<file path="src/rtl/sqrt.sv">
// Unsigned 8-bit integer square root, floor(sqrt(x)), restoring digit-by-digit
// method producing one result bit per clock behind a start/busy handshake.
module sqrt (
    input  logic       clk_i,
    input  logic       rst_i,
    input  logic [7:0] x_bi,
    input  logic       start_i,
    output logic       busy_o,
    output logic [7:0] y_bo
);

    localparam int unsigned W = 8;
    localparam logic [W-1:0] M_INIT = W'(8'h40);

    typedef enum logic {
        IDLE = 1'b0,
        WORK = 1'b1
    } state_t;

    state_t         state_q, state_d;
    logic [W-1:0]   x_q, x_d;
    logic [W-1:0]   m_q, m_d;
    logic [W-1:0]   yacc_q, yacc_d;
    logic [W-1:0]   y_q, y_d;
    logic           busy_q, busy_d;

    logic [W-1:0]   b_c;
    logic [W-1:0]   ysh_c;
    logic [W-1:0]   ynext_c;
    logic           ge_c;
    logic           done_c;

    // One restoring iteration: trial bit b, conditional subtract.
    assign b_c     = yacc_q | m_q;
    assign ysh_c   = yacc_q >> 1;
    assign ge_c    = (x_q >= b_c);
    assign ynext_c = ge_c ? (ysh_c | m_q) : ysh_c;
    // Last iteration is the one whose mask shifts out to zero.
    assign done_c  = (state_q == WORK) && (m_q[W-1:2] == '0);

    always_ff @(posedge clk_i or negedge rst_i) begin
        if (!rst_i) begin
            state_q <= IDLE;
            x_q     <= '0;
            m_q     <= '0;
            yacc_q  <= '0;
            y_q     <= '0;
            busy_q  <= 1'b0;
        end else begin
            state_q <= state_d;
            x_q     <= x_d;
            m_q     <= m_d;
            yacc_q  <= yacc_d;
            y_q     <= y_d;
            busy_q  <= busy_d;
        end
    end

    always_comb begin
        state_d = state_q;
        case (state_q)
            IDLE: if (start_i) state_d = WORK;
            WORK: if (done_c)  state_d = IDLE;
            default: state_d = IDLE;
        endcase
    end

    always_comb begin
        x_d    = x_q;
        m_d    = m_q;
        yacc_d = yacc_q;
        y_d    = y_q;
        busy_d = busy_q;
        case (state_q)
            IDLE: begin
                if (start_i) begin
                    x_d    = x_bi;
                    m_d    = M_INIT;
                    yacc_d = '0;
                    busy_d = 1'b1;
                end
            end
            WORK: begin
                m_d    = m_q >> 2;
                yacc_d = ynext_c;
                if (ge_c) begin
                    x_d = x_q - b_c;
                end
                if (done_c) begin
                    // Result fits in 4 bits; upper nibble stays zero.
                    y_d    = {4'b0000, ynext_c[3:0]};
                    busy_d = 1'b0;
                end
            end
            default: begin
                busy_d = 1'b0;
            end
        endcase
    end

    assign busy_o = busy_q;
    assign y_bo   = y_q;

endmodule

</file>
<file path="config.mk">
export PLATFORM = asap7
export DESIGN_NAME = sqrt
export DESIGN_NICKNAME = d
export VERILOG_FILES = /design/src/rtl/sqrt.sv
export SDC_FILE = /design/constraint.sdc
export NUM_CORES = 1
export LEC_CHECK = 0
export BUFFER_PORTS_ARGS = -buffer_cell BUFx3_ASAP7_75t_R
export CAP_MARGIN = 20
export CORE_ASPECT_RATIO = 0.5
export CORE_MARGIN = 3
export CORE_UTILIZATION = 50
export CORNER = BC
export DETAILED_ROUTE_END_ITERATION = 7
export PLACE_DENSITY = 0.71
export SLEW_MARGIN = 20
export SYNTH_ARGS = -nofsm -noshare
export SYNTH_HDL_FRONTEND = slang
export SYNTH_SLANG_ARGS = --single-unit
</file>
<file path="constraint.sdc">
# times in ps, capacitances in fF
create_clock -name clk_i -period 532 [get_ports clk_i]
set_clock_uncertainty 10 [all_clocks]
set_input_delay 53.2 -clock clk_i [delete_from_list [all_inputs] [get_ports clk_i]]
set_output_delay 53.2 -clock clk_i [all_outputs]
set_load 5 [all_outputs]
</file>
## Word level (Yosys, flattened, before mapping)

Index checks and enable logic that the tools add are counted.

| word-level totals | value |
|---|---|
| memory bits (writable) | 0 |
| register bits | 30 |
| latch bits | 0 |
| bits in read-only memories | 0 |
| bits of input ports | 11 |
| output and inout port bits | 9 |
| memories | 0 |

| operators by class | value |
|---|---|
| mux-type cells | 14 |
| bitwise gates (word level) | 3 |
| div/mod/pow operators | 0 |
| $mul | 0 |
| reduce and logical (&&, ||, !) cells | 5 |
| equality and inequality tests | 3 |
| $add $sub $neg | 1 |
| shift-type cells | 0 |
| $lt $le $gt $ge | 1 |

Operators by type and width:

| cell | count |
|---|---|
| 8-bit case mux with 2 select lines | 3 |
| 8-bit two-way mux | 5 |
| 8-bit greater-or-equal comparator | 1 |
| 7-bit by 8-bit bitwise OR with 8-bit output | 1 |
| 8-bit bitwise OR | 1 |
| 8-bit subtractor | 1 |
| 6-bit logical NOT | 1 |
| 2-bit AND reduction | 3 |
| 1-bit two-way mux | 4 |
| 2-bit by 1-bit != test with 1-bit output (second input constant) | 2 |
| 1-bit case mux with 2 select lines | 2 |
| 2-bit != test (second input constant) | 1 |
| 1-bit logical AND | 1 |
| 1-bit NOT | 1 |

## Longest topological paths before layout

Gate-level depths: netlist of the first run.

| depth | value |
|---|---|
| word-level depth | 4 |
| depth in mapped cells | 10 |
| gate-level depth less buffers | 10 |

## Worst setup path after synthesis of the first run

OpenSTA, ideal clock, no wires.

| timing | value |
|---|---|
| path kind | flip-flop to flip-flop |
| from | register m_q[0] |
| to | register x_q[6] |
| data arrival time | 239.0 ps |
| library setup time | 6.0 ps |
| path slack | 277.1 ps |
| required time | 516.0 ps |
| stages on the path, launching flop included | 11 |
| cell sequence | DFFASRHQNx1 NAND2x1 AND2x2 FAx1 INVx1 MAJx2 AO22x1 OA211x2 XNOR2x2 OA211x2 OR4x1 |

| between the ends | value |
|---|---|
| word-level cells in the longest chain between the ends | 4 |
| elaborated cells on any way between the ends | 7 |
| those cells by class | add/sub (1); order compare (1); eq/ne (1); mux (2); bitwise (1); reduce/logical (1) |

Ends and longest elaborated chain:

| item | RTL line | RTL |
|---|---|---|
| start, declared | 22 | `logic [W-1:0] m_q, m_d;` |
| start signal, assigned | 52 | `m_q <= m_d;` |
| 8-bit bitwise OR * | 34 | `assign b_c = yacc_q \| m_q;` |
| 8-bit subtractor or 8-bit greater-or-equal comparator (tied branches) | 87, 36 |  |
| 8-bit two-way mux or 2-bit by 1-bit != test with 1-bit output (tied branches) | -- |  |
| 8-bit case mux with 2 select lines or 2-bit AND reduction (tied branches) | -- |  |
| end signal, assigned | 44 | `x_q <= '0;` |
| end signal, assigned | 51 | `x_q <= x_d;` |
| end, declared | 21 | `logic [W-1:0] x_q, x_d;` |

Every way passes the cells marked *; elsewhere a longest branch is shown, timed or not. The select of a mux whose other input is x is not followed.
A chain may end at the register's enable or synchronous reset.

## Final worst setup path of the first run

| timing | value |
|---|---|
| from | register state_q |
| to | register y_q[0], in the netlist y_bo[0] |

| between the ends | value |
|---|---|
| word-level cells in the longest chain between the ends | 2 |

Ends and longest elaborated chain:

| item | RTL line | RTL |
|---|---|---|
| start, declared | 20 | `state_t state_q, state_d;` |
| start signal, assigned | 50 | `state_q <= state_d;` |
| 1-bit logical AND | 39 | `assign done_c = (state_q == WORK) && (m_q[W-1:2] == '0);` |
| 2-bit AND reduction (no source line) * | -- |  |
| end signal, assigned | 54 | `y_q <= y_d;` |
| end, declared | 24 | `logic [W-1:0] y_q, y_d;` |

Every way passes the cells marked *; elsewhere a longest branch is shown, timed or not.

==> qor.csv, run 1 <==
stage,metric,value,unit
cts,post-CTS setup buffer count,0,
setup_path,worst setup path startpoint,state_q,
cts,post-cts hold buffer count,0,
global_routing,M2 track demand over resource in global routing,0.0787,
drt,wl on M2,187,um
yosys,Synth area leader,DFFASRHQNx1_ASAP7_75t_R,
timing,count of endpoints failing hold in the final timing report,3,
power_and_ir_drop,ratio of total power to cell area,22500,mW/mm2
timing,measured slew at the worst slew-check pin,169,ps
power_and_ir_drop,Max rail drop VDD,0.00522,V
yosys,Synth Register Bits,25,
setup_path,endpoint of the worst setup timing path,y_bo[0],
cts,number of resized instances in the post-cts repair step,0,
cts,number of sinks driven by the clock tree,25,
cts,clock network latency to the later pin of the worst-skew pair,40,ps
global_routing,overall global routing resource usage,0.0318,
global_routing,GR Util M4,0.0210,
final_layout,post-layout instance area,25.8,um2
power_and_ir_drop,leakage power,12.4,nW
drt,Routed WL per cell,1.92,um
cts,clock root buffer,BUFx2_ASAP7_75t_R,
setup_path,category of the worst setup path capture point,flip-flop,
yosys,Syn Std Cell Area,22.9,um2
drt,Vias/cell,6.83,
flow_run,max-cap violations,0,
floorplan,vertical die dimension,10.8,um
outcome,violations in the final reports,hold timing,
cts,TritonCTS clock tree,built,
global_routing,overall overflow remaining after global route,0,
global_routing,via count of the first global-routing pass,1350,
min_path,class of the most critical hold timing path,input port to asynchronous set/reset pin,
timing,fraction of the cycle the final worst path needs,0.604,
timing,Tmin final,321,ps
drt,router iterations before antenna repair,3,
placed_design,post-placement cell area,25.5,um2
placed_design,Final Wtd Congestion,0.540,
setup_path,Worst Reg2Reg Path Length in Cells,4,
setup_path,element type at the critical path start,flip-flop,
final_layout,number of diodes added for antenna fixing,0,
cts,Bufs on Longest Clock Path,2,
yosys,area share of the largest cell type after synthesis,0.413,
final_layout,area growth from synthesis to final layout,12.5,%
timing,count of endpoints failing setup in the final report,0,
yosys,average instance area after synthesis,0.142,um2
drt,detailed-route wire length,438,um
placed_design,number of port buffers,15,
floorplan,Rows,16,
yosys,number of synthesis warnings,1,
drt,number of nets with antenna violations after detailed routing,0,
setup_path,flop2flop setup slack,211,ps
final_layout,number of nets in the layout,209,
setup_path,r2r endpoint,y_bo[0],
cts,number of CTS-inserted buffers,3,
placed_design,worst slack at placement,214,ps
setup_path,peak fanout along the critical path,26,
global_routing,first-pass GRT wire length,687,um
setup_path,"Data arrival, critical path",341,ps
final_layout,count of filler cells inserted in the layout,236,
cts,register clock-pin slew on the reported worst setup and hold paths,37,ps
timing,"crit path setup slack, layout",211,ps
setup_path,data required time at the worst endpoint,551,ps
timing,relative slew slack,0.473,
yosys,Synth Flop Type,DFFASRHQNx1_ASAP7_75t_R,
global_routing,Top Usage Layer GRT,M2,
floorplan,width of the die,15.6,um
placed_design,final HPWL from detailed placement,331,um
setup_path,RR Startpoint,state_q,
drt,starting DRC count in detailed routing,47,
timing,count of final max-slew check failures,0,
floorplan,initial cell density of the core,0.559,
yosys,sequential cell area fraction in the yosys report,0.413,
timing,post-route setup TNS,0,ps
timing,highest clock rate,3110,MHz
global_routing,GR M3 Demand/Resource,0.0458,
yosys,count of unique library cells instantiated by Yosys,33,
yosys,Synth area leaders,"DFFASRHQNx1_ASAP7_75t_R, OA21x2_ASAP7_75t_R, NAND2x1_ASAP7_75t_R",
drt,amount of wire on M3 after detailed routing,170,um
drt,M4 Routed Length,57,um
cts,maximum level of the CTS H-tree,1,
floorplan,number of top-level pins,20,
setup_path,class of the most critical setup path,flip-flop to flip-flop,
final_layout,fraction of final layout cells sized beyond drive strength 1,0.316,
floorplan,die area,168,um2
drt,routed vias,1557,
drt,DRC viols,0,
yosys,cell count after synthesis,162,
yosys,"FFs w/ async S/R, synth",1.00,
outcome,result of the run,"complete, but fails checks",
timing,worst hold-check slack,-0.216,ps
timing,RSZ-0062 raised after global routing,no,
global_routing,largest net degree at the start of global routing,27,
floorplan,core box area,41.1,um2
-- layout make-up --
class	count	area, um2	share of cell area
flip-flops and latches	25	9.48	0.367
inverters	17	0.787	0.0305
clock buffers	3	0.219	0.00847
clock inverters	1	0.102	0.00395
multi-input cells	106	11.7	0.454
tie cells	29	1.27	0.0491
well taps	32	0.933	0.0361
repair buffers	15	1.31	0.0508
-- layer usage --
layer / part of all wire / up-vias
M1: - / 584
M2: 0.43 / 879
M3: 0.39 / 83
M4: 0.13 / 11
M5: 0.050 / 0
M6: 0 / 0
M7: 0 / -
-- worst min-delay path by stage --
stage | from | endpoint | slack (ps) | depth (start not counted)
4_1_cts | rst_i | x_q[4] | 4 | 1
3_3_place_gp | busy_o | busy_o | 29 | 1
6_report | rst_i | x_q[4] | -0.2 | 1
5_1_grt | rst_i | x_q[4] | 0.4 | 1
3_5_place_dp | busy_o | busy_o | 30 | 1
2_1_floorplan | rst_i | busy_o | 26 | 0
-- logic make-up (layout without fill, tap and decap cells) --
logic type / after synthesis / after routing / synth area share
AOI/OAI and AO/OA: 54 / 54 / 0.267
xor gates and xnor gates: 7 / 7 / 0.0496
adders and majority gates: 5 / 5 / 0.0318
buffers and inverters: 29 / 36 / 0.0724
DFF: 25 / 25 / 0.413
other: 2 / 29 / 0.00381
and+or+nand+nor: 40 / 40 / 0.162
-- synth_stat cells, drive strengths merged (3+ instances only) --
cell type  count
OA21          16
AND3           4
OR3            7
NAND2         14
OAI21          9
OR2            3
XNOR2          4
MAJ            4
NOR2           7
DFFASRHQN     25
AO22           4
OA211          5
INV           17
AO21           6
BUF           12
AOI21          6
XOR2           3
-- flip-flops by register name (all words and copies together) (netlist names) --
register / flops
busy_o: 1
m_q: 4
state_q: 1
x_q: 8
y_bo: 4
yacc_q: 7
-- report_power, final --
group / switching (mW) / leakage (nW) / internal, mW
clock network: 0.0246 / 0.212 / 0.00956
logic: 0.179 / 9.36 / 0.191
registers: 0.0570 / 2.85 / 0.121
-- through the flow --
stage	hold slack, ps	std cells	power (mW)	utilization
2_1_floorplan	26.3	189	0.514	-
3_3_place_gp	28.5	224	0.546	0.621
3_5_place_dp	29.6	224	0.550	0.621
4_1_cts	4.18	228	0.583	0.629
5_1_grt	0.397	228	0.604	0.629
6_report	-0.216	228	0.582	0.629
-- worst max-delay path, stage by stage, from the launching register on --
cell,delay (ps)
DFFASRHQNx1_ASAP7_75t_R,113
INVx1_ASAP7_75t_R,95
AND4x1_ASAP7_75t_R,61
NOR2x1_ASAP7_75t_R,18
AOI21x1_ASAP7_75t_R,12
-- cell usage in the layout (no fill, tap or decap), types with 5 or more instances in the layout --
cell type | netlist | final
DFFASRHQNx1_ASAP7_75t_R | 25 | 25
TIEHIx1_ASAP7_75t_R | 1 | 25
OA21x2_ASAP7_75t_R | 16 | 16
BUFx3_ASAP7_75t_R | 0 | 15
INVx1_ASAP7_75t_R | 14 | 14
NAND2x1_ASAP7_75t_R | 12 | 12
OAI21x1_ASAP7_75t_R | 9 | 9
NOR2x1_ASAP7_75t_R | 7 | 7
OR3x1_ASAP7_75t_R | 7 | 7
AOI21x1_ASAP7_75t_R | 6 | 6
AO21x1_ASAP7_75t_R | 6 | 6
OA211x2_ASAP7_75t_R | 5 | 5
Note: power is estimated with default switching activity, not from simulation.
==> run 2: changes to the inputs <==
PLACE_DENSITY = 0.74   (was 0.71)
clock period = 280 ps   (was 532 ps; I/O delays follow)
==> run 2 against run 1 <==
Compared with the run above: the run now ends clean; critical path depth grew 6; cell count up 3.9%; cell area is 2.7% higher; core utilization increased by 1.7 points.
==> qor.csv, run 2 (synthesis gave the netlist of run 1 again) <==
stage,metric,value,unit,change
global_routing,first-pass GRT wire length,701,um,+2.0%
timing,fraction of the cycle the final worst path needs,0.957,,+0.353
floorplan,vertical die dimension,10.8,um,unchanged
timing,highest clock rate,3730,MHz,+20%
floorplan,die area,168,um2,unchanged
final_layout,"top library cells by usage in the layout, fill and taps aside","DFFASRHQNx1_ASAP7_75t_R, TIEHIx1_ASAP7_75t_R, BUFx3_ASAP7_75t_R",,
final_layout,utilization after layout,0.646,,+0.0170
timing,count of endpoints failing setup in the final report,0,,unchanged
setup_path,element type at the critical path start,flip-flop,,
cts,register clock-pin slew on the reported worst setup and hold paths,36,ps,about the same
power_and_ir_drop,ratio of total power to cell area,42200,mW/mm2,+87%
floorplan,width of the die,15.6,um,unchanged
final_layout,register bank with the most flops,x_q,,
setup_path,Worst Reg2Reg Path Length in Cells,10,,+6
placed_design,Final Wtd Congestion,0.573,,+6.1%
drt,router iterations before antenna repair,3,,unchanged
drt,DRC viols,0,,unchanged
setup_path,data required time at the worst endpoint,307,ps,-244 ps
setup_path,"Data arrival, critical path",295,ps,-46 ps
setup_path,category of the worst setup path capture point,flip-flop,,
timing,Tmin final,268,ps,-53.4 ps
final_layout,number of nets in the layout,218,,+4.3%
min_path,number of cells traversed by the worst hold path,4,,
placed_design,number of cells in the design after placement,227,,+1.3%
floorplan,initial cell density of the core,0.559,,unchanged
cts,maximum level of the CTS H-tree,1,,unchanged
cts,post-CTS setup buffer count,0,,unchanged
setup_path,class of the most critical setup path,flip-flop to flip-flop,,
timing,measured slew at the worst slew-check pin,90.5,ps,-78.1 ps
drt,amount of wire on M3 after detailed routing,170,um,unchanged
drt,Vias/cell,6.70,,-1.9%
setup_path,peak fanout along the critical path,3,,-88%
floorplan,Rows,16,,unchanged
timing,count of final max-slew check failures,0,,unchanged
cts,Bufs on Longest Clock Path,2,,unchanged
global_routing,overall overflow remaining after global route,0,,unchanged
timing,count of endpoints failing hold in the final timing report,0,,-3
floorplan,core box area,41.1,um2,unchanged
timing,RSZ-0062 raised after global routing,no,,
final_layout,largest registers,"x_q x8, yacc_q x7",,
global_routing,via count of the first global-routing pass,1392,,+3.1%
floorplan,number of top-level pins,20,,unchanged
flow_run,max-cap violations,0,,unchanged
global_routing,overall global routing resource usage,0.0318,,+0.0000383
power_and_ir_drop,leakage power,12.9,nW,+3.7%
power_and_ir_drop,Max rail drop VDD,0.0113,V,+120%
min_path,class of the most critical hold timing path,input port to flip-flop,,
final_layout,Layout Cells excl Fill,237,,+3.9%
timing,relative slew slack,0.717,,+0.244
cts,number of CTS-inserted buffers,3,,unchanged
cts,clock network latency to the later pin of the worst-skew pair,39,ps,about the same
cts,number of sinks driven by the clock tree,25,,unchanged
final_layout,fraction of final layout cells sized beyond drive strength 1,0.346,,+0.0300
outcome,result of the run,"finished, final reports clean",,
final_layout,number of flip-flops under the largest register name,8,,unchanged
final_layout,area growth from synthesis to final layout,15.6,%,
drt,routed vias,1588,,+2.0%
final_layout,number of diodes added for antenna fixing,0,,unchanged
global_routing,largest net degree at the start of global routing,26,,-3.7%
drt,number of nets with antenna violations after detailed routing,0,,unchanged
drt,starting DRC count in detailed routing,37,,-21%
drt,detailed-route wire length,441,um,+0.68%
drt,M4 Routed Length,62,um,+8.8%
drt,Routed WL per cell,1.86,um,-3.1%
timing,post-route setup TNS,0,ps,unchanged
cts,clock root buffer,BUFx2_ASAP7_75t_R,,
cts,TritonCTS clock tree,built,,
placed_design,number of port buffers,15,,unchanged
drt,wl on M2,191,um,+2.1%
placed_design,final HPWL from detailed placement,341,um,+3.1%
-- run 2: layer usage --
metal  track usage  vias up  part of all wire
M7               0        -                 0
M6               0        0                 0
M5         0.00862        0             0.039
M4          0.0205       11              0.14
M3          0.0460       99              0.39
M2          0.0811      875              0.43
M1               -      603                 -
-- run 2: area by class of cell --
type                    count  area [um2]
fillers                   215        14.5
multi-input cells         106        11.7
flip-flops and latches     25        9.48
repair buffers             24        2.01
tie cells                  29        1.27
well taps                  32       0.933
inverters                  17       0.787
clock buffers               3       0.219
clock inverters             1       0.102
-- run 2: final timing paths --
kind                          from      to  slack [ps]
setup / recovery            m_q[0]  x_q[6]          12
hold / removal             x_bi[0]  x_q[0]           1
setup reg to reg            m_q[0]  x_q[6]          12
hold reg to reg             busy_o  busy_o          29
max in group asynchronous    rst_i  x_q[7]         228
min in group asynchronous    rst_i  x_q[4]           4
-- run 2: power breakdown --
group,total [mW],switching (mW),internal [mW]
sequential,0.321,0.0909,0.230
combinational,0.732,0.363,0.369
clock,0.0646,0.0463,0.0182
total,1.12,0.501,0.617
-- run 2: through the flow --
stage / power, mW / setup slack [ps] / hold WS, ps / area, um2
after floorplan: 0.977 / 25.1 / 1.10 / 24.1
after global placement: 1.05 / 20.9 / 24.4 / 25.8
after detailed placement: 1.05 / 18.0 / 24.1 / 25.8
after CTS: 1.12 / 14.2 / 0.136 / 26.5
after global routing: 1.16 / 5.62 / 0.399 / 26.5
final: 1.12 / 12.0 / 1.15 / 26.5
-- run 2: timing repair --
item                      4_1_cts  5_1_grt
hold buffers                    6        0
resized for setup               0        0
hold endpoints to repair       28        0
-- run 2: critical path, cell delays in order (launching register included) --
cell and delay [ps]:
DFFASRHQNx1_ASAP7_75t_R 53, NAND2x1_ASAP7_75t_R 18, AND2x2_ASAP7_75t_R 19, FAx1_ASAP7_75t_R 18, INVx1_ASAP7_75t_R 13, MAJx2_ASAP7_75t_R 22
AO22x1_ASAP7_75t_R 17, OA211x2_ASAP7_75t_R 20, XNOR2x2_ASAP7_75t_R 27, OA211x2_ASAP7_75t_R 22, OR4x1_ASAP7_75t_R 26
==> run 3: changes to the inputs <==
CTS_BUF_LIST = BUFx16f_ASAP7_75t_R   (was unset)
SETUP_SLACK_MARGIN = 5.0   (was unset)
==> run 3 against run 2 <==
Compared with the run above: global-route usage about the same; maximum frequency up 0.95%; core utilization grew 0.92 points; routed wire length is 0.91% higher; via count fell by 0.69%; hold slack worse by 0.26 ps; sequential power about the same; critical path depth is the same.
==> qor.csv, run 3 (synthesis gave the netlist of run 1 again) <==
stage,metric,value,unit,change
cts,clock network latency to the later pin of the worst-skew pair,31,ps,-8 ps
timing,measured slew at the worst slew-check pin,80.1,ps,-10.4 ps
drt,Vias/cell,6.80,,+1.4%
timing,"crit path setup slack, layout",14.5,ps,+2.53 ps
setup_path,crit-path leading delay family,simple AND/OR/NAND/NOR gates,,
power_and_ir_drop,ratio of total power to cell area,45000,mW/mm2,+6.7%
setup_path,cell repeated most along the worst path,OA211x2_ASAP7_75t_R,,
placed_design,post-placement cell area,25.8,um2,unchanged
final_layout,area growth from synthesis to final layout,17.2,%,
timing,highest clock rate,3770,MHz,+0.95%
setup_path,cells traversed along the worst timing path,NAND2x1 > AND2x2 > FAx1 > INVx1 > MAJx2 > AO22x1 > OA211x2 > XNOR2x2 > OA211x2 > OR4x1,,
final_layout,largest registers,"x_q x8, yacc_q x7",,
cts,Bufs on Longest Clock Path,2,,unchanged
setup_path,category of the worst setup path capture point,flip-flop,,
global_routing,overall overflow remaining after global route,0,,unchanged
timing,relative slew slack,0.750,,+0.0326
global_routing,via count of the first global-routing pass,1373,,-1.4%
setup_path,data required time at the worst endpoint,295,ps,-12 ps
placed_design,worst slack at placement,18.0,ps,unchanged
final_layout,count of filler cells inserted in the layout,206,,-4.2%
final_layout,Sequential cell area,9.48,um2,unchanged
global_routing,first-pass GRT wire length,701,um,unchanged
drt,routed vias,1577,,-0.69%
drt,Routed WL per cell,1.92,um,+3.1%
timing,RSZ-0062 raised after global routing,no,,
cts,number of CTS-inserted buffers,3,,unchanged
timing,count of endpoints failing hold in the final timing report,0,,unchanged
setup_path,"Max stage delay cell, worst path",DFFASRHQNx1_ASAP7_75t_R,,
placed_design,final HPWL from detailed placement,341,um,unchanged
floorplan,initial cell density of the core,0.559,,unchanged
final_layout,number of nets in the layout,213,,-2.3%
floorplan,width of the die,15.6,um,unchanged
setup_path,critical path buffer and inverter count,1,,unchanged
cts,clock root buffer,BUFx16f_ASAP7_75t_R,,
placed_design,Final Wtd Congestion,0.573,,unchanged
setup_path,element type at the critical path start,flip-flop,,
flow_run,max-cap violations,0,,unchanged
cts,maximum level of the CTS H-tree,1,,unchanged
min_path,class of the most critical hold timing path,input port to flip-flop,,
timing,count of final max-slew check failures,0,,unchanged
outcome,result of the run,"finished, final reports clean",,
final_layout,number of diodes added for antenna fixing,0,,unchanged
drt,detailed-route wire length,445,um,+0.91%
global_routing,overall global routing resource usage,0.0320,,+0.000205
global_routing,largest net degree at the start of global routing,26,,unchanged
drt,number of nets with antenna violations after detailed routing,0,,unchanged
floorplan,number of top-level pins,20,,unchanged
final_layout,register bank with the most flops,x_q,,
floorplan,die area,168,um2,unchanged
setup_path,"Data arrival, critical path",280,ps,-15 ps
power_and_ir_drop,Max rail drop VDD,0.0118,V,+4.8%
final_layout,area of the multi-input gates,11.7,um2,unchanged
cts,TritonCTS clock tree,built,,
setup_path,class of the most critical setup path,flip-flop to flip-flop,,
final_layout,fraction of final layout cells sized beyond drive strength 1,0.330,,-0.0163
final_layout,"top library cells by usage in the layout, fill and taps aside","DFFASRHQNx1_ASAP7_75t_R, TIEHIx1_ASAP7_75t_R, BUFx3_ASAP7_75t_R",,
drt,DRC viols,0,,unchanged
timing,Tmin final,265,ps,-2.53 ps
floorplan,core box area,41.1,um2,unchanged
final_layout,number of flip-flops under the largest register name,8,,unchanged
drt,router iterations before antenna repair,2,,-1
placed_design,number of port buffers,15,,unchanged
drt,starting DRC count in detailed routing,30,,-19%
cts,register clock-pin slew on the reported worst setup and hold paths,12,ps,-24 ps
floorplan,vertical die dimension,10.8,um,unchanged
final_layout,post-layout instance area,26.9,um2,+1.4%
floorplan,Rows,16,,unchanged
timing,fraction of the cycle the final worst path needs,0.948,,-0.00904
setup_path,peak fanout along the critical path,3,,unchanged
timing,post-route setup TNS,0,ps,unchanged
setup_path,delay of the slowest cell on the worst path,47,ps,-6 ps
cts,number of sinks driven by the clock tree,25,,unchanged
timing,count of endpoints failing setup in the final report,0,,unchanged
power_and_ir_drop,leakage power,13.5,nW,+4.9%
run 3: cell types whose count changed in the layout (fill, tap and decap cells not counted), sizes merged:
cell	change
BUF	-5
run 3: repair_timing:
item	4_1_cts	5_1_grt
setup buffers	0	0
resized for setup	0	0
hold buffers	1	0
endpoints found under the setup margin	0	0
endpoints found under the hold margin	25	0
run 3: where the power goes:
part           internal (mW)  switching, mW  total (mW)
clock                  0.101         0.0558       0.157
combinational          0.368          0.363       0.731
sequential             0.232         0.0907       0.323
total                  0.700          0.510        1.21
run 3: stage by stage:
stage / power [mW] / util / cells / hold slack (ps)
after floorplan: 0.977 / - / 189 / 1.10
after global placement: 1.05 / 0.627 / 227 / 24.4
after detailed placement: 1.05 / 0.627 / 227 / 24.1
after CTS: 1.21 / 0.655 / 232 / 1.07
after global routing: 1.25 / 0.655 / 232 / 2.03
final: 1.21 / 0.655 / 232 / 0.890
run 3: final cells by class:
| class | count | area share |
|---|---|---|
| repair buffers | 19 | 0.0612 |
| tie cells | 29 | 0.0472 |
| clock inverters | 1 | 0.00379 |
| flip-flops and latches | 25 | 0.352 |
| well taps | 32 | 0.0347 |
| clock buffers | 3 | 0.0358 |
| inverters | 17 | 0.0293 |
| multi-input cells | 106 | 0.436 |
run 3: path summary, 6_finish.rpt:
check / slack, ps / cells after the start / end / from
max: 15 / 10 / x_q[6] / m_q[0]
max reg2reg: 15 / 10 / x_q[6] / m_q[0]
min: 0.9 / 3 / x_q[2] / x_bi[2]
min reg2reg: 29 / 1 / busy_o / busy_o
min in group asynchronous: 3 / 2 / x_q[5] / rst_i
max in group asynchronous: 238 / 2 / x_q[0] / rst_i
run 3: worst min-delay path: cells and delay by family:
family | cells | cell delay, ps
buf+inv | 1 | 10
compound gates | 2 | 13
run 3: per-layer routing:
metal	wire, um	track usage	share of wire
M7	0	0	0
M6	0	0	0
M5	14	0.00739	0.031
M4	63	0.0214	0.14
M3	176	0.0473	0.40
M2	191	0.0809	0.43
